## src/rtl/ctrl_src_arbiter.sv

```systemverilog
// Control-source arbiter: hands the counter/shift-register datapath between the local
// board inputs and the debug VIO via drain -> flush -> grant. Optional macro: LOCAL_DEBOUNCE_EN.
module ctrl_src_arbiter #(
  parameter int NB_SW         = 4,
  parameter int FLUSH_CYC     = 4,
  parameter int DRAIN_TIMEOUT = 1023,
  parameter int NB_TO         = 10,
  parameter int STABLE_CYC    = 255
) (
  input  logic             clock,
  input  logic             i_reset,
  input  logic [NB_SW-1:0] i_sw_local,
  input  logic             i_reset_local,
  input  logic             i_sel_debug,
  input  logic [NB_SW-1:0] i_sw_debug,
  input  logic             i_reset_debug,
  input  logic             i_valid,
  output logic [NB_SW-1:0] o_sw,
  output logic             o_dp_reset,
  output logic [1:0]       o_grant,
  output logic             o_busy
);

  localparam int NB_LOC = NB_SW + 1;

  typedef enum logic [1:0] {
    ST_LOCAL = 2'd0,
    ST_DEBUG = 2'd1,
    ST_DRAIN = 2'd2,
    ST_FLUSH = 2'd3
  } state_t;

  state_t            state;
  state_t            state_n;
  logic [NB_TO-1:0]  cnt;
  logic [NB_TO-1:0]  cnt_n;
  logic [NB_SW-1:0]  sw_n;
  logic              dp_reset_n;
  logic [1:0]        grant_n;
  logic              busy_n;

  logic [NB_LOC-1:0] sync_meta;
  logic [NB_LOC-1:0] sync_out;
  logic [NB_LOC-1:0] loc_filt;
  logic [NB_SW-1:0]  loc_sw;
  logic              loc_rst;

  // Local button and switches are bundled so they share one two-stage synchronizer.
  always_ff @(posedge clock) begin
    if (i_reset) begin
      sync_meta <= '0;
      sync_out  <= '0;
    end else begin
      sync_meta <= {i_reset_local, i_sw_local};
      sync_out  <= sync_meta;
    end
  end

`ifdef LOCAL_DEBOUNCE_EN
  localparam int NB_DB = (STABLE_CYC < 2) ? 1 : $clog2(STABLE_CYC + 1);

  logic [NB_DB-1:0] db_cnt [NB_LOC];

  // Each bit counts consecutive samples that disagree with its filtered value and only
  // adopts the new level after a full stable window.
  always_ff @(posedge clock) begin
    if (i_reset) begin
      loc_filt <= '0;
      for (int i = 0; i < NB_LOC; i++) begin
        db_cnt[i] <= '0;
      end
    end else begin
      for (int i = 0; i < NB_LOC; i++) begin
        if (sync_out[i] == loc_filt[i]) begin
          db_cnt[i] <= '0;
        end else if (db_cnt[i] == NB_DB'(STABLE_CYC - 1)) begin
          loc_filt[i] <= sync_out[i];
          db_cnt[i]   <= '0;
        end else begin
          db_cnt[i] <= db_cnt[i] + 1'b1;
        end
      end
    end
  end
`else
  assign loc_filt = sync_out;
`endif

  assign loc_sw  = loc_filt[NB_SW-1:0];
  assign loc_rst = loc_filt[NB_SW];

  // Reset is treated as a flush so the datapath is always cleared at startup.
  always_ff @(posedge clock) begin
    if (i_reset) begin
      state      <= ST_FLUSH;
      cnt        <= '0;
      o_sw       <= '0;
      o_dp_reset <= 1'b1;
      o_grant    <= 2'b00;
      o_busy     <= 1'b1;
    end else begin
      state      <= state_n;
      cnt        <= cnt_n;
      o_sw       <= sw_n;
      o_dp_reset <= dp_reset_n;
      o_grant    <= grant_n;
      o_busy     <= busy_n;
    end
  end

  // Next state first, then the registered outputs are derived from the state being entered,
  // so outputs always line up with the state register.
  always_comb begin
    state_n    = state;
    cnt_n      = cnt;
    sw_n       = o_sw;
    dp_reset_n = o_dp_reset;
    grant_n    = o_grant;
    busy_n     = o_busy;

    case (state)
      ST_LOCAL: begin
        if (i_sel_debug) begin
          state_n = ST_DRAIN;
          cnt_n   = '0;
        end
      end
      ST_DEBUG: begin
        if (!i_sel_debug) begin
          state_n = ST_DRAIN;
          cnt_n   = '0;
        end
      end
      ST_DRAIN: begin
        if (i_valid || (cnt == NB_TO'(DRAIN_TIMEOUT))) begin
          state_n = ST_FLUSH;
          cnt_n   = '0;
        end else begin
          cnt_n = cnt + 1'b1;
        end
      end
      ST_FLUSH: begin
        if (cnt == NB_TO'(FLUSH_CYC - 1)) begin
          state_n = i_sel_debug ? ST_DEBUG : ST_LOCAL;
          cnt_n   = '0;
        end else begin
          cnt_n = cnt + 1'b1;
        end
      end
      default: begin
        state_n = ST_FLUSH;
        cnt_n   = '0;
      end
    endcase

    case (state_n)
      ST_LOCAL: begin
        sw_n       = loc_sw;
        dp_reset_n = loc_rst;
        grant_n    = 2'b01;
        busy_n     = 1'b0;
      end
      ST_DEBUG: begin
        sw_n       = i_sw_debug;
        dp_reset_n = i_reset_debug;
        grant_n    = 2'b10;
        busy_n     = 1'b0;
      end
      ST_DRAIN: begin
        dp_reset_n = 1'b0;
        grant_n    = 2'b00;
        busy_n     = 1'b1;
      end
      default: begin
        sw_n       = i_sel_debug ? i_sw_debug : loc_sw;
        dp_reset_n = 1'b1;
        grant_n    = 2'b00;
        busy_n     = 1'b1;
      end
    endcase
  end

endmodule

```

## config.mk

```make
export PLATFORM = ihp-sg13g2
export DESIGN_NAME = ctrl_src_arbiter
export DESIGN_NICKNAME = d
export VERILOG_FILES = /design/src/rtl/ctrl_src_arbiter.sv
export SDC_FILE = /design/constraint.sdc
export NUM_CORES = 1
export LEC_CHECK = 0
export BUFFER_PORTS_ARGS = -buffer_cell sg13g2_buf_2
export CAP_MARGIN = 20
export CORE_MARGIN = 18
export CORE_UTILIZATION = 56
export DETAILED_ROUTE_END_ITERATION = 10
export GPL_ROUTABILITY_DRIVEN = 0
export MAX_ROUTING_LAYER = Metal4
export PLACE_DENSITY = 0.85
export REMOVE_ABC_BUFFERS = 1
export SLEW_MARGIN = 20
export SYNTH_ARGS = -nofsm -noshare
export SYNTH_HDL_FRONTEND = slang
export SYNTH_SLANG_ARGS = --single-unit
```

## constraint.sdc

```tcl
create_clock -name clock -period 1.26 [get_ports clock]
set_input_delay 0.063 -clock clock [delete_from_list [all_inputs] [get_ports clock]]
set_output_delay 0.063 -clock clock [all_outputs]
set_load 0.05 [all_outputs]
```

* Word-level counts from Yosys, hierarchy flattened
Index checks and enable logic that the tools add are counted.
Storage, ports and cells: register bits 30, input bits 14, output and inout bits 8, logic and storage cells 39
Operators by class: add/sub/neg operators 1, equality and inequality tests 9, muxes and demuxes 16, reduce and logical (&&, ||, !) cells 5
Operators with widths (count):
- 2-to-1 mux 10 bit | 4
- case mux 10 bit (4 select lines) | 1
- case mux 4 bit (3 select lines) | 1
- adder 10 x 1 -> 10 bit, second input constant | 1
- equality test 10 bit, second input constant | 1
- equality test 10 x 2 -> 1 bit, second input constant | 1
- 2-to-1 mux 2 bit | 4
- case mux 2 bit (4 select lines) | 1
- equality test 2 bit, second input constant | 3
- equality test 2 x 1 -> 1 bit, second input constant | 2
- zero test 2 bit | 2
- 2-to-1 mux 4 bit | 1
- != test 2 bit, second input constant | 2
- case mux 2 bit (2 select lines) | 1
- case mux 1 bit (3 select lines) | 1
- 2-to-1 mux 1 bit | 2
- AND reduction 2 bit | 1
- OR reduction 2 bit | 1
- logical OR 1 bit | 1

* Depth between registers and ports, before layout
Gate-level depths: netlist of the first run.
word-level depth 7, gate-level depth with buffers 7, gate-level depth less buffers 5

* Least setup slack after synthesis of the first run
Ideal clock, no wire load.
kind flip-flop to flip-flop, start point register o_busy (netlist name), end point register o_dp_reset, setup time 122 ps, arrival time 1069 ps, required time 1138 ps, slack 70 ps, cell stages (with the launch flop) 6, period minus slack after synthesis 1190 ps, cells stage by stage dfrbpq_1 -> inv_1 -> nor4_1 -> a22oi_1 -> or2_1 -> mux2_1
RTL lines:
- to (signal assigned) | RTL line 105 | o_dp_reset <= dp_reset_n;
- to (decl) | RTL line 19 | output logic o_dp_reset,

* Worst setup path in the final report of the first run
start point register cnt[2], end point register cnt[9]
On the way: cells in the longest elaborated chain, start to end 4, elaborated cells on any way between the ends 7, classes of those cells add/sub (1); eq/ne (2); mux (3); reduce/logical (1)
Ends and longest elaborated chain:
- from (decl) | RTL line 35 | logic [NB_TO-1:0] cnt;
- from (signal assigned) | RTL line 103 | cnt <= cnt_n;
- branches (longest 3 deep; another with adder 10 x 1 -> 10 bit)
- case mux 10 bit (4 select lines) * | RTL line 121 | case (state)
Mark *: on every way between the ends. A chain may end at the register's enable or synchronous reset.

==> flow_metrics.py, run 1 <==
metrics = {
    "routing": {
        "dr_total_vias": 1130,
        "drt_iter0_markers": 166,
        "drc": 0,
        "ant_nets": 0,
        "wl_um": 4050,
        "wl_metal2_um": 2170,
        "wl_per_cell_um": 18.5,
        "metal4_length_um": 286,
        "wl_metal3_um": 1590,
        "first_pass_iters": 4,
        "vias_per_cell": 5.16,
    },
    "yosys": {
        "synth_top_cell_by_area": "dfrbpq_1",
        "synth.area.top_cells": "dfrbpq_1 55%, nor2b_1 5.3%, nor2_1 4.0%",
        "yosys_warnings": 1,
        "synthCells": 149,
        "post-synth-top-count-cell": "dfrbpq_1",
        "synth_top_area_frac": 0.554,
        "synth-seq-cells": 29,
        "yosysUniqueCellTypes": 29,
        "synth_flop_cell": "dfrbpq_1",
        "synth_top_cells_by_count": "29 x dfrbpq_1, 15 x nor2b_1, 14 x nor2_1",
        "synth_area_per_cell_um2": 17.2,
        "syn_area_mm2": 0.00257,
        "yosysSeqAreaShare": 0.554,
    },
    "timing": {
        "worstMarginPinSlew_ns": 0.206,
        "slew_violations": 0,
        "drv_fanout": 0,
        "postLayoutSetupSlackWorst_ns": 0.0757,
        "rsz0062_at_grt": "false",
        "min_period_ns": 1.18,
        "relSlewSlack": 0.918,
        "hold_viol": 0,
        "fmax_mhz": 844,
        "setup_violations": 0,
        "fin_crit_sh": 0.940,
        "hold_ws_ns": 0.105,
        "fin_tns_setup_ns": 0,
        "fin_skew_ns": 0.00803,
    },
    "worst_setup_path": {
        "timing.critical_path.from": "cnt[2]",
        "rr_endpoint": "cnt[9]",
        "critPathKind": "register to register",
        "cpPeakStageDelay_ns": 0.23,
        "start_kind": "register",
        "r2r_cells": 6,
        "cp_max_fo": 5,
        "crit_required_ns": 1.37,
        "slowest_stage": "dfrbpq_1",
        "regToRegStartpoint": "cnt[2]",
        "crit_path_end": "cnt[9]",
        "arrival_ns": 1.29,
        "crit_path_end_kind": "register",
        "r2r_setup_slack_ns": 0.08,
        "path_cells": "nand4_1 > buf_1 > nor3_1 > nand3_1 > xor2_1 > nor2_1",
    },
    "cells_and_area": {
        "nFillCells": 203,
        "fin_nets": 232,
        "n_antenna_cell": 0,
        "drive_gt1_frac": 0.160,
        "final_area_mm2": 0.00317,
        "seqCellArea_mm2": 0.00142,
        "synthToLayoutAreaGrowth_pct": 23.6,
        "multiInputGateArea_mm2": 0.00103,
    },
    "global_route": {
        "grt_pass1_vias": 1133,
        "grt_max_degree": 9,
        "antenna_found_initial": 0,
        "grt_first_pass_wirelength_um": 6670,
        "grt.overflow.total": 0,
        "grtUsageTotal": 0.0818,
    },
    "clock_tree": {
        "cts_tree": "done",
        "path_clk_slew_ns": 0.05,
        "cts-root-buf": "buf_2",
        "clock-sinks": 29,
        "insertion_delay_ns": 0.23,
        "clockBufferDepth": 2,
        "cts_buffers": 9,
        "htreeDepth": 3,
    },
    "job": {
        "max_cap_viol_count": 0,
    },
    "floorplanning": {
        "start_util": 0.594,
        "die_x_um": 104,
        "die_area_mm2": 0.0108,
        "std_cell_rows": 17,
        "boundaryPins": 22,
        "core_area_mm2": 0.00432,
        "die_y_um": 104,
        "taps": 0,
    },
    "placement": {
        "hpwl_um": 2970,
        "postPlaceCellArea_mm2": 0.00295,
        "place_ws_ns": 0.0740,
        "io_buffers": 21,
    },
    "hold_path": {
        "hold_path.class": "input port to register",
    },
    "power": {
        "ir_drop_mv": 5.04,
        "power_leakage_uw": 0.0869,
        "powerDensity_mw_per_mm2": 584,
    },
    "outcome": {
        "status": "complete, no violations",
    },
}
area by class of cell:
cell class / instances / area share
Inverter: 7 / 0.0120
Clock buffer: 9 / 0.0258
Tie cell: 29 / 0.0664
Clock inverter: 3 / 0.00515
Timing Repair Buffer: 38 / 0.117
Sequential cell: 29 / 0.448
Multi-Input combinational cell: 104 / 0.325
critical path: cells and delay by family (launching register included):
family | cells | cell delay, ns
XOR/XNOR | 1 | 0.11
buffers and inverters | 1 | 0.16
flip-flops | 1 | 0.23
AND/OR/NAND/NOR | 4 | 0.55
placed cells by master (no fill, tap or decap), types with 4 or more instances in the layout:
master and n:
buf_2 32, dfrbpq_1 29, tiehi 29, nor2b_1 15, nor2_1 14, nor3_1 11, inv_1 10, a21oi_1 10
nand2_1 9, buf_1 9, o21ai_1 7, dlygate4sd3_1 6, xor2_1 5, xnor2_1 5, and3_1 4
registers in the layout (all words and copies together) (netlist names):
signal	cells
cnt	10
loc_filt	5
o_busy	1
o_dp_reset	1
o_grant	2
o_sw	4
state	1
sync_meta	5
repair_timing:
action                     in CTS  in global routing
gates resized for setup         0                  1
setup buffers                   0                  3
hold endpoints to repair        5                  0
hold buffers                    6                  0
setup endpoints to repair       0                 12
logic make-up (layout without fill, tap and decap cells):
kind of cell	Yosys count	in the layout	synth area share
other cells	1	29	0.00283
compound gates	21	21	0.0792
mux	1	1	0.00707
xor+xnor	10	10	0.0566
buf+inv	15	57	0.0417
flops	29	29	0.554
simple gates	72	72	0.259
report_power, final:
| part | total (uW) | internal [uW] | switching, uW |
|---|---|---|---|
| logic | 199 | 85.6 | 113 |
| clock network | 350 | 146 | 203 |
| registers | 1300 | 1280 | 17.7 |
metrics by stage:
step           utilization  power [uW]  std cells
2_1_floorplan            -        1440        169
6_report             0.734        1850        219
5_1_grt              0.734        1930        219
3_5_place_dp         0.683        1500        198
3_3_place_gp         0.683        1490        198
4_1_cts              0.728        1850        216
metal layers:
layer,track usage,vias to the layer above,part of all wire
Metal1,-,630,-
Metal2,0.167,454,0.54
Metal3,0.0764,46,0.39
Metal4,0.00412,0,0.071
Metal5,-,-,0
worst min-delay path by stage:
stage,to,cells past startpoint,slack (ns),startpoint
after floorplan,cnt[0],1,0.12,i_reset
after CTS,state[0],3,0.1,i_reset
after global routing,o_dp_reset,3,0.08,i_reset_debug
after global placement,sync_meta[4],2,0.22,i_reset_local
after detailed placement,sync_meta[4],2,0.22,i_reset_local
final,o_dp_reset,3,0.10,i_reset_debug
No activity file was read; power rests on OpenSTA's default activity.
==> inputs of run 2 (changes only) <==
--- a/config.mk
+++ b/config.mk
@@ -9,10 +9,11 @@
 export CAP_MARGIN = 20
 export CORE_MARGIN = 18
 export CORE_UTILIZATION = 56
+export CTS_CLUSTER_SIZE = 6
 export DETAILED_ROUTE_END_ITERATION = 10
 export GPL_ROUTABILITY_DRIVEN = 0
 export MAX_ROUTING_LAYER = Metal4
-export PLACE_DENSITY = 0.85
+export PLACE_DENSITY_LB_ADDON = 0.08
 export REMOVE_ABC_BUFFERS = 1
 export SLEW_MARGIN = 20
 export SYNTH_ARGS = -nofsm -noshare
==> run 2 against run 1 <==
Effect of this change:
- global-route usage is 0.12 points lower
- clock power hardly changed
- register-to-register slack worse by 0.02 ns
- fmax is 1.9% lower
- via count is 1.4% lower
- cell count is 0.91% lower
- die area stayed put
- core utilization is 0.59 points lower
- critical path type unchanged
- largest power group unchanged
==> flow_metrics.py, run 2 (synthesized netlist as in run 1, its figures left out) <==
metrics = {
    "global_route": {
        "grt_max_degree": 9,
        "antenna_found_initial": 0,
        "grt.overflow.total": 0,
        "grt_first_pass_wirelength_um": 6570,
        "grt_pass1_vias": 1155,
        "grtUsageTotal": 0.0806,
    },
    "floorplanning": {
        "boundaryPins": 22,
        "die_area_mm2": 0.0108,
        "die_y_um": 104,
        "taps": 0,
        "std_cell_rows": 17,
        "die_x_um": 104,
        "start_util": 0.594,
        "core_area_mm2": 0.00432,
    },
    "cells_and_area": {
        "multiInputGateArea_mm2": 0.00103,
        "largest-register": "cnt",
        "final_area_mm2": 0.00314,
        "final_common_cell": "buf_2",
        "n_antenna_cell": 0,
        "synthToLayoutAreaGrowth_pct": 22.6,
        "fin_nets": 230,
        "largest_reg_flops": 10,
        "nFillCells": 203,
        "drive_gt1_frac": 0.157,
        "layout_common_cells": "31 x buf_2, 29 x dfrbpq_1, 29 x tiehi",
        "finish.utilization": 0.728,
        "reg.largest.list": "cnt x10, loc_filt x5, sync_meta x5",
        "seqCellArea_mm2": 0.00142,
    },
    "power": {
        "p_int_uw": 1510,
        "pwr-share-seq": 0.707,
        "p_sw_uw": 331,
        "ir_drop_mv": 5.36,
        "switching_share": 0.180,
        "power_leakage_uw": 0.0891,
        "powerDensity_mw_per_mm2": 586,
        "clockPowerShare": 0.190,
        "power_frac_comb": 0.103,
    },
    "worst_setup_path": {
        "cp_max_fo": 6,
        "crit_required_ns": 1.38,
        "arrival_ns": 1.32,
        "crit_path_end_kind": "register",
        "critPathKind": "register to register",
        "start_kind": "register",
    },
    "clock_tree": {
        "cts_buffers": 9,
        "cts-root-buf": "buf_2",
        "clockBufferDepth": 2,
        "htreeDepth": 3,
        "clock-sinks": 29,
        "path_clk_slew_ns": 0.05,
        "cts_tree": "done",
        "insertion_delay_ns": 0.23,
    },
    "hold_path": {
        "hold_path.class": "input port to register",
    },
    "routing": {
        "vias_per_cell": 5.13,
        "first_pass_iters": 4,
        "top_layer_used": "Metal4",
        "drt_iter0_markers": 73,
        "wl_um": 3960,
        "metal4_length_um": 123,
        "dr_total_vias": 1114,
        "wl_metal2_um": 2150,
        "wl_metal3_um": 1680,
        "wl_per_cell_um": 18.2,
        "drc": 0,
        "ant_nets": 0,
    },
    "timing": {
        "hold_viol": 0,
        "relSlewSlack": 0.857,
        "fin_crit_sh": 0.958,
        "fin_tns_setup_ns": 0,
        "slew_violations": 0,
        "worstMarginPinSlew_ns": 0.358,
        "postLayoutSetupSlackWorst_ns": 0.0532,
        "min_period_ns": 1.21,
        "setup_violations": 0,
        "fin_skew_ns": 0.00309,
        "drv_fanout": 0,
        "fmax_mhz": 829,
    },
    "job": {
        "max_cap_viol_count": 0,
    },
    "placement": {
        "place_ws_ns": 0.0796,
        "io_buffers": 21,
        "hpwl_um": 2870,
        "postPlaceCellArea_mm2": 0.00296,
    },
    "outcome": {
        "status": "complete, no violations",
    },
}
-- run 2: changes by cell type in the layout (fill, tap and decap cells not counted), sizes merged --
cell         before  now
buf              41   40
dlygate4sd3       6    5
-- run 2: metrics by stage --
stage               instances  power (uW)  hold slack (ns)
CTS                       216        1860           0.0691
finish                    217        1840           0.0799
detailed placement        199        1500            0.218
global route              217        1930           0.0529
global placement          199        1490            0.216
floorplan                 169        1440            0.116
-- run 2: layout make-up --
class	count	share of cell area
flip-flops and latches	29	0.452
tie cells	29	0.0669
repair buffers	36	0.110
clock buffers	9	0.0260
clock inverters	3	0.00519
inverters	7	0.0121
multi-input cells	104	0.328
-- run 2: worst paths after layout --
check / start / cells after the start / slack, ns / to
setup / recovery: cnt[0] / 7 / 0.05 / cnt[9]
hold / removal: i_reset / 3 / 0.08 / state[0]
setup reg to reg: cnt[0] / 7 / 0.05 / cnt[9]
hold reg to reg: sync_meta[0] / 1 / 0.26 / loc_filt[0]
-- run 2: metal layers --
metal	track usage	up-vias
Metal1	-	625
Metal2	0.149	458
Metal3	0.0899	31
Metal4	0	0
Metal5	-	-
-- run 2: power by group through the flow --
stage / Combinational (uW) / Sequential (uW) / Clock, uW
finish: 190 / 1300 / 351
global route: 209 / 1300 / 421
CTS: 189 / 1300 / 365
detailed placement: 179 / 1320 / 0
global placement: 176 / 1320 / 0
floorplan: 86.1 / 1350 / 0
-- run 2: repair_timing --
action	in CTS	in global routing
setup endpoints to repair	0	4
setup buffers	0	1
endpoints found under the hold margin	5	0
gates resized for setup	0	0
hold buffers	5	0
-- run 2: worst max-delay path: stages, from the launching register on --
cell and delay, ns:
dfrbpq_1 0.24, nand4_1 0.15, buf_2 0.12, buf_1 0.12, nor3_1 0.15, nand3_1 0.13, xor2_1 0.12, nor2_1 0.05
==> inputs of run 3 (changes only) <==
--- a/config.mk
+++ b/config.mk
@@ -7,7 +7,7 @@
 export LEC_CHECK = 0
 export BUFFER_PORTS_ARGS = -buffer_cell sg13g2_buf_2
 export CAP_MARGIN = 20
-export CORE_MARGIN = 18
+export CORE_MARGIN = 30
 export CORE_UTILIZATION = 56
 export CTS_CLUSTER_SIZE = 6
 export DETAILED_ROUTE_END_ITERATION = 10
==> run 3 against run 2 <==
Effect of this change:
- cell count grew 1.4%
- sequential share of layout area shrank 0.19 points
- die area grew 52%
- clock-buffer cell count is the same
- routed wire length grew 10%
- critical path type unchanged
- critical endpoint is now o_dp_reset
- highest routed layer unchanged
==> flow_metrics.py, run 3 (synthesized netlist as in run 1, its figures left out) <==
metrics = {
    "outcome": {
        "status": "complete, no violations",
    },
    "power": {
        "switching_share": 0.181,
        "power_leakage_uw": 0.0888,
        "pwr-share-seq": 0.704,
        "p_sw_uw": 335,
        "power_frac_comb": 0.105,
        "p_int_uw": 1520,
        "clockPowerShare": 0.190,
        "powerDensity_mw_per_mm2": 584,
        "ir_drop_mv": 4.78,
    },
    "timing": {
        "fin_skew_ns": 0.0111,
        "fin_crit_sh": 0.981,
        "setup_violations": 0,
        "slew_violations": 0,
        "drv_fanout": 0,
        "min_period_ns": 1.24,
        "hold_ws_ns": 0.0932,
        "fin_tns_setup_ns": 0,
        "hold_viol": 0,
        "worstMarginPinSlew_ns": 0.358,
        "relSlewSlack": 0.857,
        "fmax_mhz": 809,
    },
    "worst_setup_path": {
        "timing.critical_path.from": "cnt[0]",
        "crit_required_ns": 1.37,
        "slowest_stage": "dfrbpq_2",
        "regToRegStartpoint": "cnt[0]",
        "crit_path_end_kind": "register",
        "path_delay_family": "simple AND/OR/NAND/NOR gates",
        "critPathKind": "register to register",
        "cp_num_buf_inv": 1,
        "cp_max_fo": 6,
        "cpPeakStageDelay_ns": 0.22,
        "start_kind": "register",
        "path_cells": "nand4_1 > buf_1 > nor3_2 > nor2_2 > o21ai_1 > mux2_1",
        "arrival_ns": 1.34,
    },
    "clock_tree": {
        "clockBufferDepth": 2,
        "cts_buffers": 9,
        "insertion_delay_ns": 0.23,
        "cts_tree": "done",
        "path_clk_slew_ns": 0.05,
        "cts-root-buf": "buf_2",
        "htreeDepth": 3,
        "clock-sinks": 29,
    },
    "placement": {
        "postPlaceCellArea_mm2": 0.00296,
        "hpwl_um": 3390,
        "io_buffers": 21,
        "dpl.cell_count": 200,
    },
    "floorplanning": {
        "std_cell_rows": 17,
        "die_x_um": 128,
        "die_area_mm2": 0.0163,
        "boundaryPins": 22,
        "taps": 0,
        "die_y_um": 128,
        "core_area_mm2": 0.00432,
        "start_util": 0.594,
    },
    "routing": {
        "dr_total_vias": 1127,
        "ant_nets": 0,
        "drc": 0,
        "wl_per_cell_um": 19.8,
        "wl_um": 4370,
        "drt_iter0_markers": 44,
        "vias_per_cell": 5.12,
        "first_pass_iters": 4,
    },
    "cells_and_area": {
        "stdcell_count": 220,
        "finish.utilization": 0.734,
        "nFillCells": 189,
        "drive_gt1_frac": 0.164,
        "n_antenna_cell": 0,
        "fin_nets": 233,
        "reg.largest.list": "cnt x10, loc_filt x5, sync_meta x5",
        "largest-register": "cnt",
        "layout_common_cells": "30 x buf_2, 29 x tiehi, 26 x dfrbpq_1",
        "synthToLayoutAreaGrowth_pct": 23.6,
        "final_area_mm2": 0.00317,
        "final_common_cell": "buf_2",
        "largest_reg_flops": 10,
    },
    "global_route": {
        "grt.overflow.total": 0,
        "antenna_found_initial": 0,
        "grtUsageTotal": 0.0535,
        "grt_first_pass_wirelength_um": 6620,
        "grt_pass1_vias": 1107,
        "grt_max_degree": 9,
    },
    "hold_path": {
        "min_from": "i_reset",
        "hold_path.class": "input port to register",
    },
    "job": {
        "max_cap_viol_count": 0,
    },
}
-- run 3: cell types whose count changed in the layout (fill, tap and decap cells not counted) --
cell,previous run,this run
buf_2,31,30
dfrbpq_1,29,26
buf_1,9,13
dfrbpq_2,0,3
-- run 3: final cells by class --
class / count / area [um2] / area share
repair buffers: 39 / 367 / 0.116
flip-flops and latches: 29 / 1430 / 0.450
clock buffers: 9 / 81.6 / 0.0258
clock inverters: 3 / 16.3 / 0.00515
tie cells: 29 / 210 / 0.0664
multi-input cells: 104 / 1030 / 0.325
inverters: 7 / 38.1 / 0.0120
-- run 3: path summary, 6_finish.rpt --
path,to,slack [ns],depth (start not counted)
max reg2reg,o_dp_reset,0.02,6
max,o_dp_reset,0.02,6
min,cnt[2],0.09,4
min reg2reg,loc_filt[1],0.25,1
-- run 3: metrics by stage --
step	setup WS [ns]	total power (uW)
6_report	0.0245	1850
5_1_grt	-0.0373	1920
4_1_cts	0.0739	1870
3_5_place_dp	0.0954	1500
3_3_place_gp	0.139	1500
2_1_floorplan	0.0411	1440
-- run 3: metal layers --
layer	wire length [um]	part of all wire	up-vias	global-route usage
Metal1	-	-	632	-
Metal2	2330	0.53	457	0.0996
Metal3	1860	0.43	38	0.0593
Metal4	175	0.040	0	0
Metal5	0	0	-	-
-- run 3: what timing repair did --
action,CTS,global route
setup buffers,0,3
hold buffers,5,0
gates resized for setup,0,3
endpoints found under the setup margin,0,4
hold endpoints to repair,5,0
-- run 3: power by group through the flow --
stage / clock (uW) / sequential [uW] / combinational, uW
6_report: 353 / 1300 / 194
5_1_grt: 403 / 1300 / 213
4_1_cts: 373 / 1300 / 191
3_5_place_dp: 0 / 1320 / 182
3_3_place_gp: 0 / 1320 / 178
2_1_floorplan: 0 / 1350 / 86.1
-- run 3: worst reg2reg max path, stage by stage, from the launching register on --
cell      delay [ns]
dfrbpq_2        0.22
nand4_1         0.19
buf_1           0.13
nor3_2          0.12
nor2_2          0.07
o21ai_1         0.18
mux2_1          0.20
